==> src/rtl/apb_master_bridge.sv <==
// rtl/apb_master_bridge.sv - APB4 requester: one valid/ready command becomes one SETUP/ACCESS transfer
// Every output is a flop loaded from the next-state decode, so PREADY never reaches an output combinationally.
module apb_master_bridge #(
   parameter int ADDR_W  = 32,
   parameter int DATA_W  = 32,
   parameter int TIMEOUT = 16
) (
   input  logic                PCLK,
   input  logic                PRESET,
   input  logic                cmd_valid,
   output logic                cmd_ready,
   input  logic                cmd_write,
   input  logic [ADDR_W-1:0]   cmd_addr,
   input  logic [DATA_W-1:0]   cmd_wdata,
   input  logic [DATA_W/8-1:0] cmd_strb,
   input  logic [2:0]          cmd_prot,
   output logic                rsp_valid,
   input  logic                rsp_ready,
   output logic [DATA_W-1:0]   rsp_rdata,
   output logic                rsp_slverr,
   output logic                rsp_timeout,
   output logic [ADDR_W-1:0]   PADDR,
   output logic [2:0]          PPROT,
   output logic                PSELx,
   output logic                PENABLE,
   output logic                PWRITE,
   output logic [DATA_W-1:0]   PWDATA,
   output logic [DATA_W/8-1:0] PSTRB,
   input  logic                PREADY,
   input  logic [DATA_W-1:0]   PRDATA,
   input  logic                PSLVERR
);

   localparam int CNT_W = (TIMEOUT > 0) ? $clog2(TIMEOUT + 1) : 1;
   localparam logic [CNT_W-1:0] CNT_LIMIT = CNT_W'(TIMEOUT);
   localparam logic [CNT_W-1:0] CNT_ONE   = CNT_W'(1);

   typedef enum logic [1:0] {S_IDLE, S_SETUP, S_ACCESS, S_RESP} state_t;

   state_t           state, state_nxt;
   logic [CNT_W-1:0] wait_cnt, wait_inc;
   logic             accept, timeout_hit;

   // The limit cycle itself aborts unless PREADY is high in it, so ACCESS lasts at most TIMEOUT cycles.
   always_comb begin
      accept      = cmd_valid & cmd_ready;
      wait_inc    = (&wait_cnt) ? wait_cnt : wait_cnt + CNT_ONE;
      timeout_hit = (TIMEOUT > 0) && !PREADY && (wait_inc >= CNT_LIMIT);
   end

   always_ff @(posedge PCLK or posedge PRESET) begin
      if (PRESET) state <= S_IDLE;
      else        state <= state_nxt;
   end

   always_comb begin
      state_nxt = state;
      case (state)
         S_IDLE:   if (accept) state_nxt = S_SETUP;
         S_SETUP:  state_nxt = S_ACCESS;
         S_ACCESS: if (PREADY || timeout_hit) state_nxt = S_RESP;
         S_RESP:   if (rsp_ready) state_nxt = S_IDLE;
         default:  state_nxt = S_IDLE;
      endcase
   end

   always_ff @(posedge PCLK or posedge PRESET) begin
      if (PRESET) begin
         cmd_ready   <= 1'b1;
         PSELx       <= 1'b0;
         PENABLE     <= 1'b0;
         rsp_valid   <= 1'b0;
         PADDR       <= '0;
         PPROT       <= '0;
         PWRITE      <= 1'b0;
         PWDATA      <= '0;
         PSTRB       <= '0;
         rsp_rdata   <= '0;
         rsp_slverr  <= 1'b0;
         rsp_timeout <= 1'b0;
         wait_cnt    <= '0;
      end else begin
         cmd_ready <= (state_nxt == S_IDLE);
         PSELx     <= (state_nxt == S_SETUP) || (state_nxt == S_ACCESS);
         PENABLE   <= (state_nxt == S_ACCESS);
         rsp_valid <= (state_nxt == S_RESP);
         // APB fields load only on accept, so they hold their last values between transfers.
         if (accept) begin
            PADDR    <= cmd_addr;
            PPROT    <= cmd_prot;
            PWRITE   <= cmd_write;
            PWDATA   <= cmd_write ? cmd_wdata : '0;
            PSTRB    <= cmd_write ? cmd_strb : '0;
            wait_cnt <= '0;
         end
         if (state == S_ACCESS) begin
            if (PREADY) begin
               rsp_rdata   <= PWRITE ? '0 : PRDATA;
               rsp_slverr  <= PSLVERR;
               rsp_timeout <= 1'b0;
            end else begin
               wait_cnt <= wait_inc;
               if (timeout_hit) begin
                  rsp_rdata   <= '0;
                  rsp_slverr  <= 1'b1;
                  rsp_timeout <= 1'b1;
               end
            end
         end
      end
   end

endmodule

==> config.mk <==
export PLATFORM = ihp-sg13g2
export DESIGN_NAME = apb_master_bridge
export DESIGN_NICKNAME = d
export VERILOG_FILES = /design/src/rtl/apb_master_bridge.sv
export SDC_FILE = /design/constraint.sdc
export NUM_CORES = 1
export LEC_CHECK = 0
export ABC_CLOCK_PERIOD_IN_PS = 4100
export BUFFER_PORTS_ARGS = -buffer_cell sg13g2_buf_2
export CAP_MARGIN = 20
export CORE_MARGIN = 35
export CORE_UTILIZATION = 25
export DETAILED_ROUTE_END_ITERATION = 16
export GPL_TIMING_DRIVEN = 0
export MAX_ROUTING_LAYER = Metal4
export PLACE_DENSITY = 0.55
export REMOVE_ABC_BUFFERS = 1
export SETUP_SLACK_MARGIN = 0.02
export SYNTH_ARGS = -nofsm -noshare
export SYNTH_HDL_FRONTEND = slang
export SYNTH_SLANG_ARGS = --single-unit
==> constraint.sdc <==
create_clock -name PCLK -period 4.1 [get_ports PCLK]
set_clock_uncertainty 0.2 [all_clocks]
set_input_delay 0.82 -clock PCLK [delete_from_list [all_inputs] [get_ports PCLK]]
set_output_delay 0.82 -clock PCLK [all_outputs]
set_load 0.1 [all_outputs]
==> results of run 1 <==
metal layers:
layer | vias up | routed length [microns] | share of wire [%]
Metal3 | 38 | 13500 | 48
Metal2 | 1984 | 14500 | 52
Metal5 | - | 0 | 0
Metal4 | 0 | 165 | 0.59
Metal1 | 2233 | - | -
tightest hold or removal path: cells and delay by family (launching register included):
kind                   cells  cell delay (ns)
AO/OA/AOI/OAI              1             0.05
flip-flops                 1             0.17
buffers and inverters      1             0.03
logic make-up after synthesis:
family                 count (synthesis)  share of synthesized area [%]
DFF                                  117                           64.8
buffers and inverters                109                           8.04
and+or+nand+nor                       97                           10.7
AOI/OAI and AO/OA                     84                           9.07
muxes                                 36                           7.38
worst min-delay path by stage:
stage / from / endpoint / slack, ns / cells past startpoint
6_report: PWDATA[26] / PWDATA[26] / 0.09 / 2
5_1_grt: rsp_rdata[20] / rsp_rdata[20] / 0.10 / 2
4_1_cts: rsp_rdata[20] / rsp_rdata[20] / 0.09 / 2
3_5_place_dp: PWDATA[26] / PWDATA[26] / 0.09 / 2
3_3_place_gp: PWDATA[5] / PWDATA[5] / 0.09 / 2
2_1_floorplan: wait_cnt[1] / wait_cnt[1] / 0.11 / 2
through the flow:
stage | util (%) | hold WS, ns | instances | worst slack, ns | setup TNS, ns
floorplan | - | 0.105 | 412 | 0.867 | 0
global placement | 30.3 | 0.0863 | 631 | -0.147 | -9.42
detailed placement | 31.8 | 0.0883 | 700 | 1.76 | 0
CTS | 36.3 | 0.0947 | 760 | 2.13 | 0
global route | 36.3 | 0.100 | 760 | 2.03 | 0
finish | 36.3 | 0.0924 | 760 | 2.13 | 0
sequential cells by signal, indices dropped and copies added (netlist names):
register     cells
PSELx            1
state            2
PPROT            3
rsp_valid        1
rsp_rdata       32
PWDATA          32
cmd_ready        1
rsp_timeout      1
PSTRB            4
PWRITE           1
wait_cnt         5
PADDR           32
rsp_slverr       1
PENABLE          1
area by class of cell:
| class | instances | area [sq um] |
|---|---|---|
| clock inverter | 11 | 59.9 |
| sequential | 117 | 5730 |
| fill | 2199 | 22200 |
| inverter | 78 | 425 |
| timing repair buffer | 288 | 2490 |
| multi-input combinational | 217 | 2400 |
| clock buffer | 49 | 1500 |
placed cells by master (no fill, tap or decap), drive strengths merged:
cell / instances
nor3: 2
a21oi: 4
nor2: 3
nand4: 35
o21ai: 72
nand3: 39
a21o: 1
a22oi: 2
and4: 1
nand2b: 2
nor4: 2
and2: 3
mux2: 36
nor2b: 4
inv: 89
nand2: 5
nand3b: 1
dfrbpq: 117
buf: 337
a221oi: 5
power by group through the flow:
stage | logic [mW] | clock network, mW | registers (mW)
after floorplan | 0.461 | 0 | 3.86
after global routing | 2.70 | 1.72 | 2.41
final | 2.57 | 1.63 | 2.37
after global placement | 2.56 | 0 | 2.39
after detailed placement | 2.61 | 0 | 2.38
after CTS | 2.61 | 1.66 | 2.38
==> results by group, run 1 <==
Outcome
  – Outcome: finished with violations
  – Failing checks: max-fanout violations

Cells and area
  – Cell area after layout: 0.0126 sq mm
  – Share of layout cells above drive strength 1: 35.5%
  – Final net count: 861
  – Area grow syn2layout: 42.6%
  – # diodes: 0

Critical path
  – Reg2reg start: wait_cnt[0]
  – Critical path cell sequence: buf_2, nor2b_1, buf_1, buf_1, buf_1, buf_1, nand3_1, o21ai_1
  – CP peak stage delay: 0.20 ns
  – Crit path to: PWDATA[18]
  – Worst reg2reg path endpoint: rsp_rdata[6]
  – Top delay family on crit path: buffers and inverters
  – Crit path depth: 8
  – Critical path class: in -> reg
  – CP max FO: 8
  – Critical path data arrival time: 2.00 ns
  – Worst setup SP type: input pin
  – R2r setup slk: 2.49 ns
  – Req. time, crit path: 4.13 ns
  – Most used cell, CP: buf_1
  – Buffers & Inverters on Critical Path: 5
  – Critical Path End Type: flop
  – Critical path's slowest cell: nor2b_1
  – Critical Path Source: cmd_valid
  – Reg2reg path depth: 5

Routing
  – Final ANT Viol Nets: 0
  – Via Count: 4255
  – Drt total wl: 28100 microns
  – DRT Pass-1 Iters: 4
  – Detailed Route Iter0 Violations: 138
  – Vias per cell: 5.60
  – Wire per inst: 37.0 microns
  – Residual DRC: 0

Timing
  – Max-fanout violation count: 1
  – Min Tclk post-route: 1.97 ns
  – Relative slew slack: 88.1%
  – Final setup viols: 0
  – Final hold violation count: 0
  – F_max: 508 MHz
  – Worst-Margin Slew: 0.298 ns
  – RSZ-0062 raised after global routing: false
  – Final Max Tran Viols: 0
  – Final worst path period share: 48.0%

CTS
  – CTS tree: done
  – Total CTS buffers: 49
  – Clock sinks: 117
  – H-tree levels: 5
  – Clock tree buffer depth: 3
  – Clk Tree Root Cell: buf_8
  – Hold_buf cts: 0
  – Worst-path clk slew: 0.02 ns
  – Worst skew pair latency: 0.37 ns
  – Post-CTS Repair Setup Buffers: 0
  – PostCTS Resize Cnt: 0

Place
  – Buffers on Ports: 219
  – Placed instance area: 0.0110 sq mm
  – DP HPWL: 22800 microns
  – Gpl congestion: 0.729

Pwr
  – Pwr Total: 6.57 mW
  – P per Cell Area: 521 mW/mm^2
  – Clock Power Share: 24.8%
  – Net Sw Frac: 40.6%
  – Gate power share: 39.2%
  – Sequential share of power: 36.1%
  – Switching power: 2.67 mW
  – Internal: 3.90 mW
  – VDD IR-drop max: 6440 uV
  – Leakage: 1480 nW

Job
  – Max-cap violation count: 0

Global routing
  – First-pass GRT wire length: 38600 microns
  – Number of global-route vias before repair: 4653
  – Pin count of the biggest net entering global routing: 17
  – Metal4 Use GR: 0.0583%
  – Tot GR Track Use: 7.57%
  – Metal2 Track Usage GR: 12.7%
  – Initial antenna violation count: 0
  – Layer with the highest usage: Metal2
  – GRT Metal3 Usage: 9.49%
  – Remaining global-route overflow: 0

Yosys
  – Synth Flop Type: dfrbpq_1
  – Synth top area share: 64.8%
  – Main area contributors after synthesis: dfrbpq_1, mux2_1, o21ai_1, inv_1, nand4_1
  – Post-Syn Instances: 443
  – Synth top cells by count: dfrbpq_1, inv_1, o21ai_1
  – Syn_area_per_cell: 20.0 sq um
  – Most frequent cell after synthesis: dfrbpq_1
  – Mapped Area: 0.00885 sq mm
  – Yosys reg bits: 117
  – Yosys warns: 1
  – Synth cell types: 24
  – Register area share after synthesis: 64.8%
  – Cell taking the most area after synthesis: dfrbpq_1

Floorplanning
  – Chip Height: 258 microns
  – Full die area: 0.0666 sq mm
  – Core ar.: 0.0348 sq mm
  – Row cnt: 49
  – Initial Utilization: 25.4%
  – I/O pin count: 220
  – Die W: 258 microns
  – Well-Tap Cells: 0

Min path
  – Hold WC Path Type: reg -> reg
No activity file was read; power rests on OpenSTA's default activity.
==> run 2, diff against run 1 <==
--- a/config.mk
+++ b/config.mk
@@ -5,7 +5,8 @@
 export SDC_FILE = /design/constraint.sdc
 export NUM_CORES = 1
 export LEC_CHECK = 0
-export ABC_CLOCK_PERIOD_IN_PS = 4100
+export ABC_AREA = 1
+export ABC_CLOCK_PERIOD_IN_PS = 1700
 export BUFFER_PORTS_ARGS = -buffer_cell sg13g2_buf_2
 export CAP_MARGIN = 20
 export CORE_MARGIN = 35
@@ -13,7 +14,7 @@
 export DETAILED_ROUTE_END_ITERATION = 16
 export GPL_TIMING_DRIVEN = 0
 export MAX_ROUTING_LAYER = Metal4
-export PLACE_DENSITY = 0.55
+export PLACE_DENSITY = 0.57
 export REMOVE_ABC_BUFFERS = 1
 export SETUP_SLACK_MARGIN = 0.02
 export SYNTH_ARGS = -nofsm -noshare
==> constraint.sdc (replaced) <==
create_clock -name PCLK -period 1.7 [get_ports PCLK]
set_clock_uncertainty 0.2 [all_clocks]
set_input_delay 0.34 -clock PCLK [delete_from_list [all_inputs] [get_ports PCLK]]
set_output_delay 0.34 -clock PCLK [all_outputs]
set_load 0.1 [all_outputs]
==> run 2 against run 1 <==
The flow still finishes with violations (max-fanout violations). Hold slack worse by 0.031 ns. Critical path depth increased by 2. Area after synthesis decreased by 2.1%. Die area fell by 1.5%. Non-clock buffer count grew 95. Power rose to 2.6 times the previous value. Global-route usage grew 0.40 points. Sequential cell count unchanged. First-iteration DRC count up 72%. Critical path type is now reg -> reg. Critical endpoint is now rsp_rdata[1].
==> results by group, run 2 <==
Outcome
  – Outcome: finished with violations
  – Failing checks: max-fanout violations

Routing
  – Residual DRC: 0
  – Detailed Route Iter0 Violations: 237
  – DRT Pass-1 Iters: 4
  – Routed wl Metal3: 11100 microns
  – Metal4 wire len: 606 microns
  – Via Count: 4499
  – Wire per inst: 34.2 microns
  – Vias per cell: 5.25
  – Final ANT Viol Nets: 0
  – Metal2 wire length: 17600 microns
  – Drt total wl: 29300 microns

Floorplanning
  – Well-Tap Cells: 0
  – Die W: 256 microns
  – Initial Utilization: 25.7%
  – Row cnt: 48
  – Full die area: 0.0656 sq mm
  – Chip Height: 256 microns
  – Core ar.: 0.0337 sq mm
  – I/O pin count: 220

Timing
  – Max-fanout violation count: 1
  – Relative slew slack: 89.5%
  – Final setup viols: 0
  – F_max: 654 MHz
  – Min Tclk post-route: 1.53 ns
  – RSZ-0062 raised after global routing: false
  – Final hold violation count: 0
  – Worst-Margin Slew: 0.263 ns
  – Setup TNS: 0 ns
  – Final worst path period share: 89.9%
  – Final Max Tran Viols: 0

Pwr
  – Pwr Total: 16.9 mW
  – Internal: 9.79 mW
  – VDD IR-drop max: 15800 uV
  – P per Cell Area: 1200 mW/mm^2
  – Leakage: 1360 nW
  – Net Sw Frac: 42.2%
  – Clock Power Share: 23.3%
  – Switching power: 7.16 mW
  – Sequential share of power: 35.3%
  – Gate power share: 41.4%

Cells and area
  – Non-filler cells, final: 857
  – Area grow syn2layout: 62.8%
  – Share of layout cells above drive strength 1: 33.5%
  – Reg area: 0.00573 sq mm
  – Most frequent cells in the layout: buf_2, dfrbpq_1, nand2_1, dlygate4sd3_1, o21ai_1
  – Commonest non-fill, non-tap cell in the layout: buf_2
  – Fillers: 1984
  – Final net count: 958
  – Area of the multi-input gates: 0.00237 sq mm
  – # diodes: 0
  – Regs by FF count: PADDR: 32 flops, PWDATA: 32 flops, rsp_rdata: 32 flops

Critical path
  – CP max FO: 8
  – Req. time, crit path: 1.72 ns
  – Critical Path End Type: flop
  – Critical path class: reg -> reg
  – Critical path data arrival time: 1.55 ns
  – Worst setup SP type: flop

CTS
  – H-tree levels: 5
  – Clock sinks: 117
  – Clk Tree Root Cell: buf_8
  – CTS tree: done
  – Worst-path clk slew: 0.02 ns
  – Worst skew pair latency: 0.36 ns
  – Clock tree buffer depth: 3
  – Post-CTS Repair Setup Buffers: 0
  – Total CTS buffers: 49

Job
  – Max-cap violation count: 0

Yosys
  – Mapped Area: 0.00866 sq mm
  – Synth top cells by count: dfrbpq_1, nand2_1, o21ai_1
  – Most frequent cell after synthesis: dfrbpq_1
  – Syn_area_per_cell: 19.8 sq um
  – Yosys reg bits: 117
  – Synth Flop Type: dfrbpq_1
  – Cell taking the most area after synthesis: dfrbpq_1
  – Synth top area share: 66.2%
  – Synth cell types: 22
  – Post-Syn Instances: 437
  – Main area contributors after synthesis: dfrbpq_1, nand2_1, o21ai_1, mux2_1, inv_1
  – Register area share after synthesis: 66.2%
  – Yosys warns: 1

Global routing
  – Tot GR Track Use: 7.97%
  – Pin count of the biggest net entering global routing: 17
  – Remaining global-route overflow: 0
  – Initial antenna violation count: 0
  – Number of global-route vias before repair: 4757
  – First-pass GRT wire length: 40700 microns

Place
  – DP HPWL: 22300 microns
  – Buffers on Ports: 219
  – Inst Count DP: 690
  – Gpl congestion: 0.687

Min path
  – Hold WC Path Type: in -> reg
-- run 2: cell count changes in the layout (fill, tap and decap cells not counted), moves of 4 or more --
| cell | delta |
|---|---|
| inv_1 | -29 |
| buf_2 | +8 |
| nand4_1 | -34 |
| nand2_2 | +4 |
| nor2_2 | +4 |
| nand2_1 | +105 |
| buf_1 | -20 |
| a221oi_1 | -5 |
| nand3_1 | -37 |
| dlygate4sd3_1 | +107 |
-- run 2: through the flow --
step	hold WS, ns	setup WS [ns]	util (%)	area (sq um)
final	0.0616	0.172	41.9	14100
after global placement	0.0767	-2.11	30.8	10400
after CTS	0.0371	0.00362	41.8	14100
after global routing	0.0400	0.0522	41.9	14100
after detailed placement	0.0801	-0.210	32.0	10800
after floorplan	0.0741	-1.05	-	8380
-- run 2: critical path, stage by stage (launching register included) --
cell      delay, ns
dfrbpq_1       0.21
nand2_2        0.08
nor2_2         0.08
nor2b_2        0.04
nand2_1        0.05
nand2_2        0.09
buf_1          0.14
buf_1          0.14
buf_2          0.13
buf_2          0.12
o21ai_1        0.12
-- run 2: path summary, 6_finish.rpt --
check / start / end / slack, ns / cells past startpoint
hold / removal: PREADY / rsp_slverr / 0.06 / 4
setup reg to reg: wait_cnt[0] / rsp_rdata[1] / 0.17 / 10
max in group asynchronous: PRESET / rsp_rdata[10] / 0.29 / 7
hold reg to reg: rsp_rdata[30] / rsp_rdata[30] / 0.09 / 2
min in group asynchronous: PRESET / PWDATA[31] / 0.33 / 4
setup / recovery: wait_cnt[0] / rsp_rdata[1] / 0.17 / 10
-- run 2: kinds of logic after synthesis --
family / Yosys count / synth area share, %
flops: 117 / 66.2
compound gates: 82 / 8.67
simple gates: 129 / 11.4
mux: 35 / 7.33
buf+inv: 74 / 6.49
-- run 2: power by group through the flow --
stage	logic (mW)	clock network, mW	registers [mW]
floorplan	0.997	0	10.2
detailed placement	6.89	0	5.99
global placement	6.79	0	6.00
CTS	7.05	3.98	5.97
global route	7.31	4.16	6.09
finish	7.02	3.94	5.98
-- run 2: per-layer routing --
layer   vias up  GRT usage, %  part of all wire [%]
Metal1     2330             -                     -
Metal2     2103          15.8                    60
Metal3       66          7.97                    38
Metal4        0         0.137                   2.1
Metal5        -             -                     0
-- run 2: cell type report --
type	instances	share of cell area, %
flip-flops and latches	117	40.6
repair buffers	383	29.5
multi-input cells	246	16.8
clock buffers	49	10.7
inverters	51	1.99
clock inverters	11	0.424
-- run 2: repair_timing --
action,in CTS,in global routing
resized for setup,0,8
setup endpoints to repair,10,35
endpoints found under the hold margin,106,0
hold buffers,107,0
==> run 3, diff against run 2 <==
--- a/config.mk
+++ b/config.mk
@@ -6,7 +6,7 @@
 export NUM_CORES = 1
 export LEC_CHECK = 0
 export ABC_AREA = 1
-export ABC_CLOCK_PERIOD_IN_PS = 1700
+export ABC_CLOCK_PERIOD_IN_PS = 1500
 export BUFFER_PORTS_ARGS = -buffer_cell sg13g2_buf_2
 export CAP_MARGIN = 20
 export CORE_MARGIN = 35
@@ -14,7 +14,7 @@
 export DETAILED_ROUTE_END_ITERATION = 16
 export GPL_TIMING_DRIVEN = 0
 export MAX_ROUTING_LAYER = Metal4
-export PLACE_DENSITY = 0.57
+export PLACE_DENSITY = 0.55
 export REMOVE_ABC_BUFFERS = 1
 export SETUP_SLACK_MARGIN = 0.02
 export SYNTH_ARGS = -nofsm -noshare
==> constraint.sdc (replaced) <==
create_clock -name PCLK -period 1.5 [get_ports PCLK]
set_clock_uncertainty 0.2 [all_clocks]
set_input_delay 0.3 -clock PCLK [delete_from_list [all_inputs] [get_ports PCLK]]
set_output_delay 0.3 -clock PCLK [all_outputs]
set_load 0.1 [all_outputs]
==> run 3 against run 2 <==
The flow still finishes with violations (max-fanout violations). Global-route usage is essentially flat. Final cell count is the same. Hold slack gained 0.021 ns. Cell area grew 0.42%. Combinational power grew 13%. Sequential power grew 13%. Non-clock buffer count is the same. Register-to-register slack is essentially flat. Worst setup slack lost 0.048 ns. Critical path type is now in -> async. Largest cell class unchanged. Highest routed layer unchanged.
==> results by group, run 3 (synthesis gave the netlist of run 2 again) <==
Outcome
  – Outcome: finished with violations
  – Failing checks: max-fanout violations

Timing
  – Worst hold slack: 0.0826 ns
  – Max-fanout violation count: 1
  – Final Max Tran Viols: 0
  – Relative slew slack: 90.1%
  – Final hold violation count: 0
  – Final worst path period share: 91.7%
  – Final setup viols: 0
  – Worst-Margin Slew: 0.249 ns
  – PnR worst setup slack: 0.124 ns
  – Min Tclk post-route: 1.38 ns
  – RSZ-0062 raised after global routing: true
  – F_max: 727 MHz
  – Setup TNS: 0 ns

Critical path
  – CP peak stage delay: 0.25 ns
  – Req. time, crit path: 1.51 ns
  – Critical path class: in -> async
  – CP max FO: 8
  – Critical Path End Type: async pin
  – Critical path data arrival time: 1.38 ns
  – Worst setup SP type: input pin
  – Critical path's slowest cell: buf_1
  – Critical path cell sequence: buf_2, inv_1, buf_1, buf_2, buf_2, buf_1, buf_2
  – Most used cell, CP: buf_2

Routing
  – DRT Pass-1 Iters: 4
  – Final ANT Viol Nets: 0
  – Detailed Route Iter0 Violations: 264
  – Drt total wl: 29100 microns
  – Vias per cell: 5.34
  – Via Count: 4576
  – Residual DRC: 0
  – Wire per inst: 34.0 microns

Global routing
  – Tot GR Track Use: 7.99%
  – Number of global-route vias before repair: 4904
  – First-pass GRT wire length: 41000 microns
  – Remaining global-route overflow: 0
  – Pin count of the biggest net entering global routing: 17
  – Initial antenna violation count: 0

CTS
  – Clock tree buffer depth: 3
  – Clock sinks: 117
  – Worst skew pair latency: 0.37 ns
  – H-tree levels: 5
  – Clk Tree Root Cell: buf_8
  – Worst-path clk slew: 0.02 ns
  – Total CTS buffers: 49
  – CTS tree: done

Floorplanning
  – Die W: 256 microns
  – I/O pin count: 220
  – Core ar.: 0.0337 sq mm
  – Initial Utilization: 25.7%
  – Well-Tap Cells: 0
  – Row cnt: 48
  – Full die area: 0.0656 sq mm
  – Chip Height: 256 microns

Place
  – DP HPWL: 22400 microns
  – Gpl congestion: 0.703
  – Post-Place Worst Slack: -0.711 ns
  – Buffers on Ports: 219
  – Placed instance area: 0.0108 sq mm
  – Inst Count DP: 690

Min path
  – Hold WC Path Type: reg -> reg

Cells and area
  – Most frequent cells in the layout: buf_2, dfrbpq_1, nand2_1, dlygate4sd3_1, o21ai_1
  – Final net count: 958
  – Cell area after layout: 0.0142 sq mm
  – Non-filler cells, final: 857
  – # diodes: 0
  – Final core area utilization: 42.0%
  – Commonest non-fill, non-tap cell in the layout: buf_2
  – Area grow syn2layout: 63.5%
  – Regs by FF count: PADDR: 32 flops, PWDATA: 32 flops, rsp_rdata: 32 flops
  – Share of layout cells above drive strength 1: 34.9%

Pwr
  – P per Cell Area: 1350 mW/mm^2
  – Leakage: 1350 nW
  – VDD IR-drop max: 11300 uV
  – Pwr Total: 19.2 mW

Job
  – Max-cap violation count: 0
-- run 3: area by class of cell --
class	count	area, sq um
multi-input combinational	246	2370
inverter	51	281
clock buffer	49	1500
clock inverter	11	59.9
sequential	117	5730
timing repair buffer	383	4220
fill	2003	19500
-- run 3: layer usage --
layer | GRT usage (%) | wire length [microns] | up-vias
Metal5 | - | 0 | -
Metal4 | 0 | 514 | 0
Metal3 | 8.18 | 11500 | 62
Metal2 | 15.7 | 17100 | 2176
Metal1 | - | - | 2338
-- run 3: critical path: cells and delay by family --
family	cells	cell delay, ns
buffers and inverters	7	1.09
-- run 3: path summary, 6_finish.rpt --
kind,depth (start not counted),start,slack [ns],endpoint
worst min register to register,2,rsp_rdata[17],0.08,rsp_rdata[17]
worst max register to register,8,wait_cnt[0],0.17,rsp_rdata[10]
min in group asynchronous,4,PRESET,0.29,PWDATA[3]
worst max-delay path,7,PRESET,0.12,rsp_rdata[26]
worst min-delay path,2,rsp_rdata[17],0.08,rsp_rdata[17]
max in group PCLK,8,wait_cnt[0],0.17,rsp_rdata[10]
-- run 3: what timing repair did --
item / 4_1_cts / 5_1_grt
setup buffers: 1 / 1
pin swaps: 0 / 1
hold buffers: 108 / 0
setup endpoints to repair: 64 / 56
hold endpoints to repair: 109 / 0
gates resized for setup: 13 / 12
-- run 3: where the power goes --
part	total (mW)	switching, mW	internal (mW)
logic	7.96	6.31	1.65
registers	6.77	0.470	6.30
clock network	4.45	1.27	3.18
total	19.2	8.05	11.1
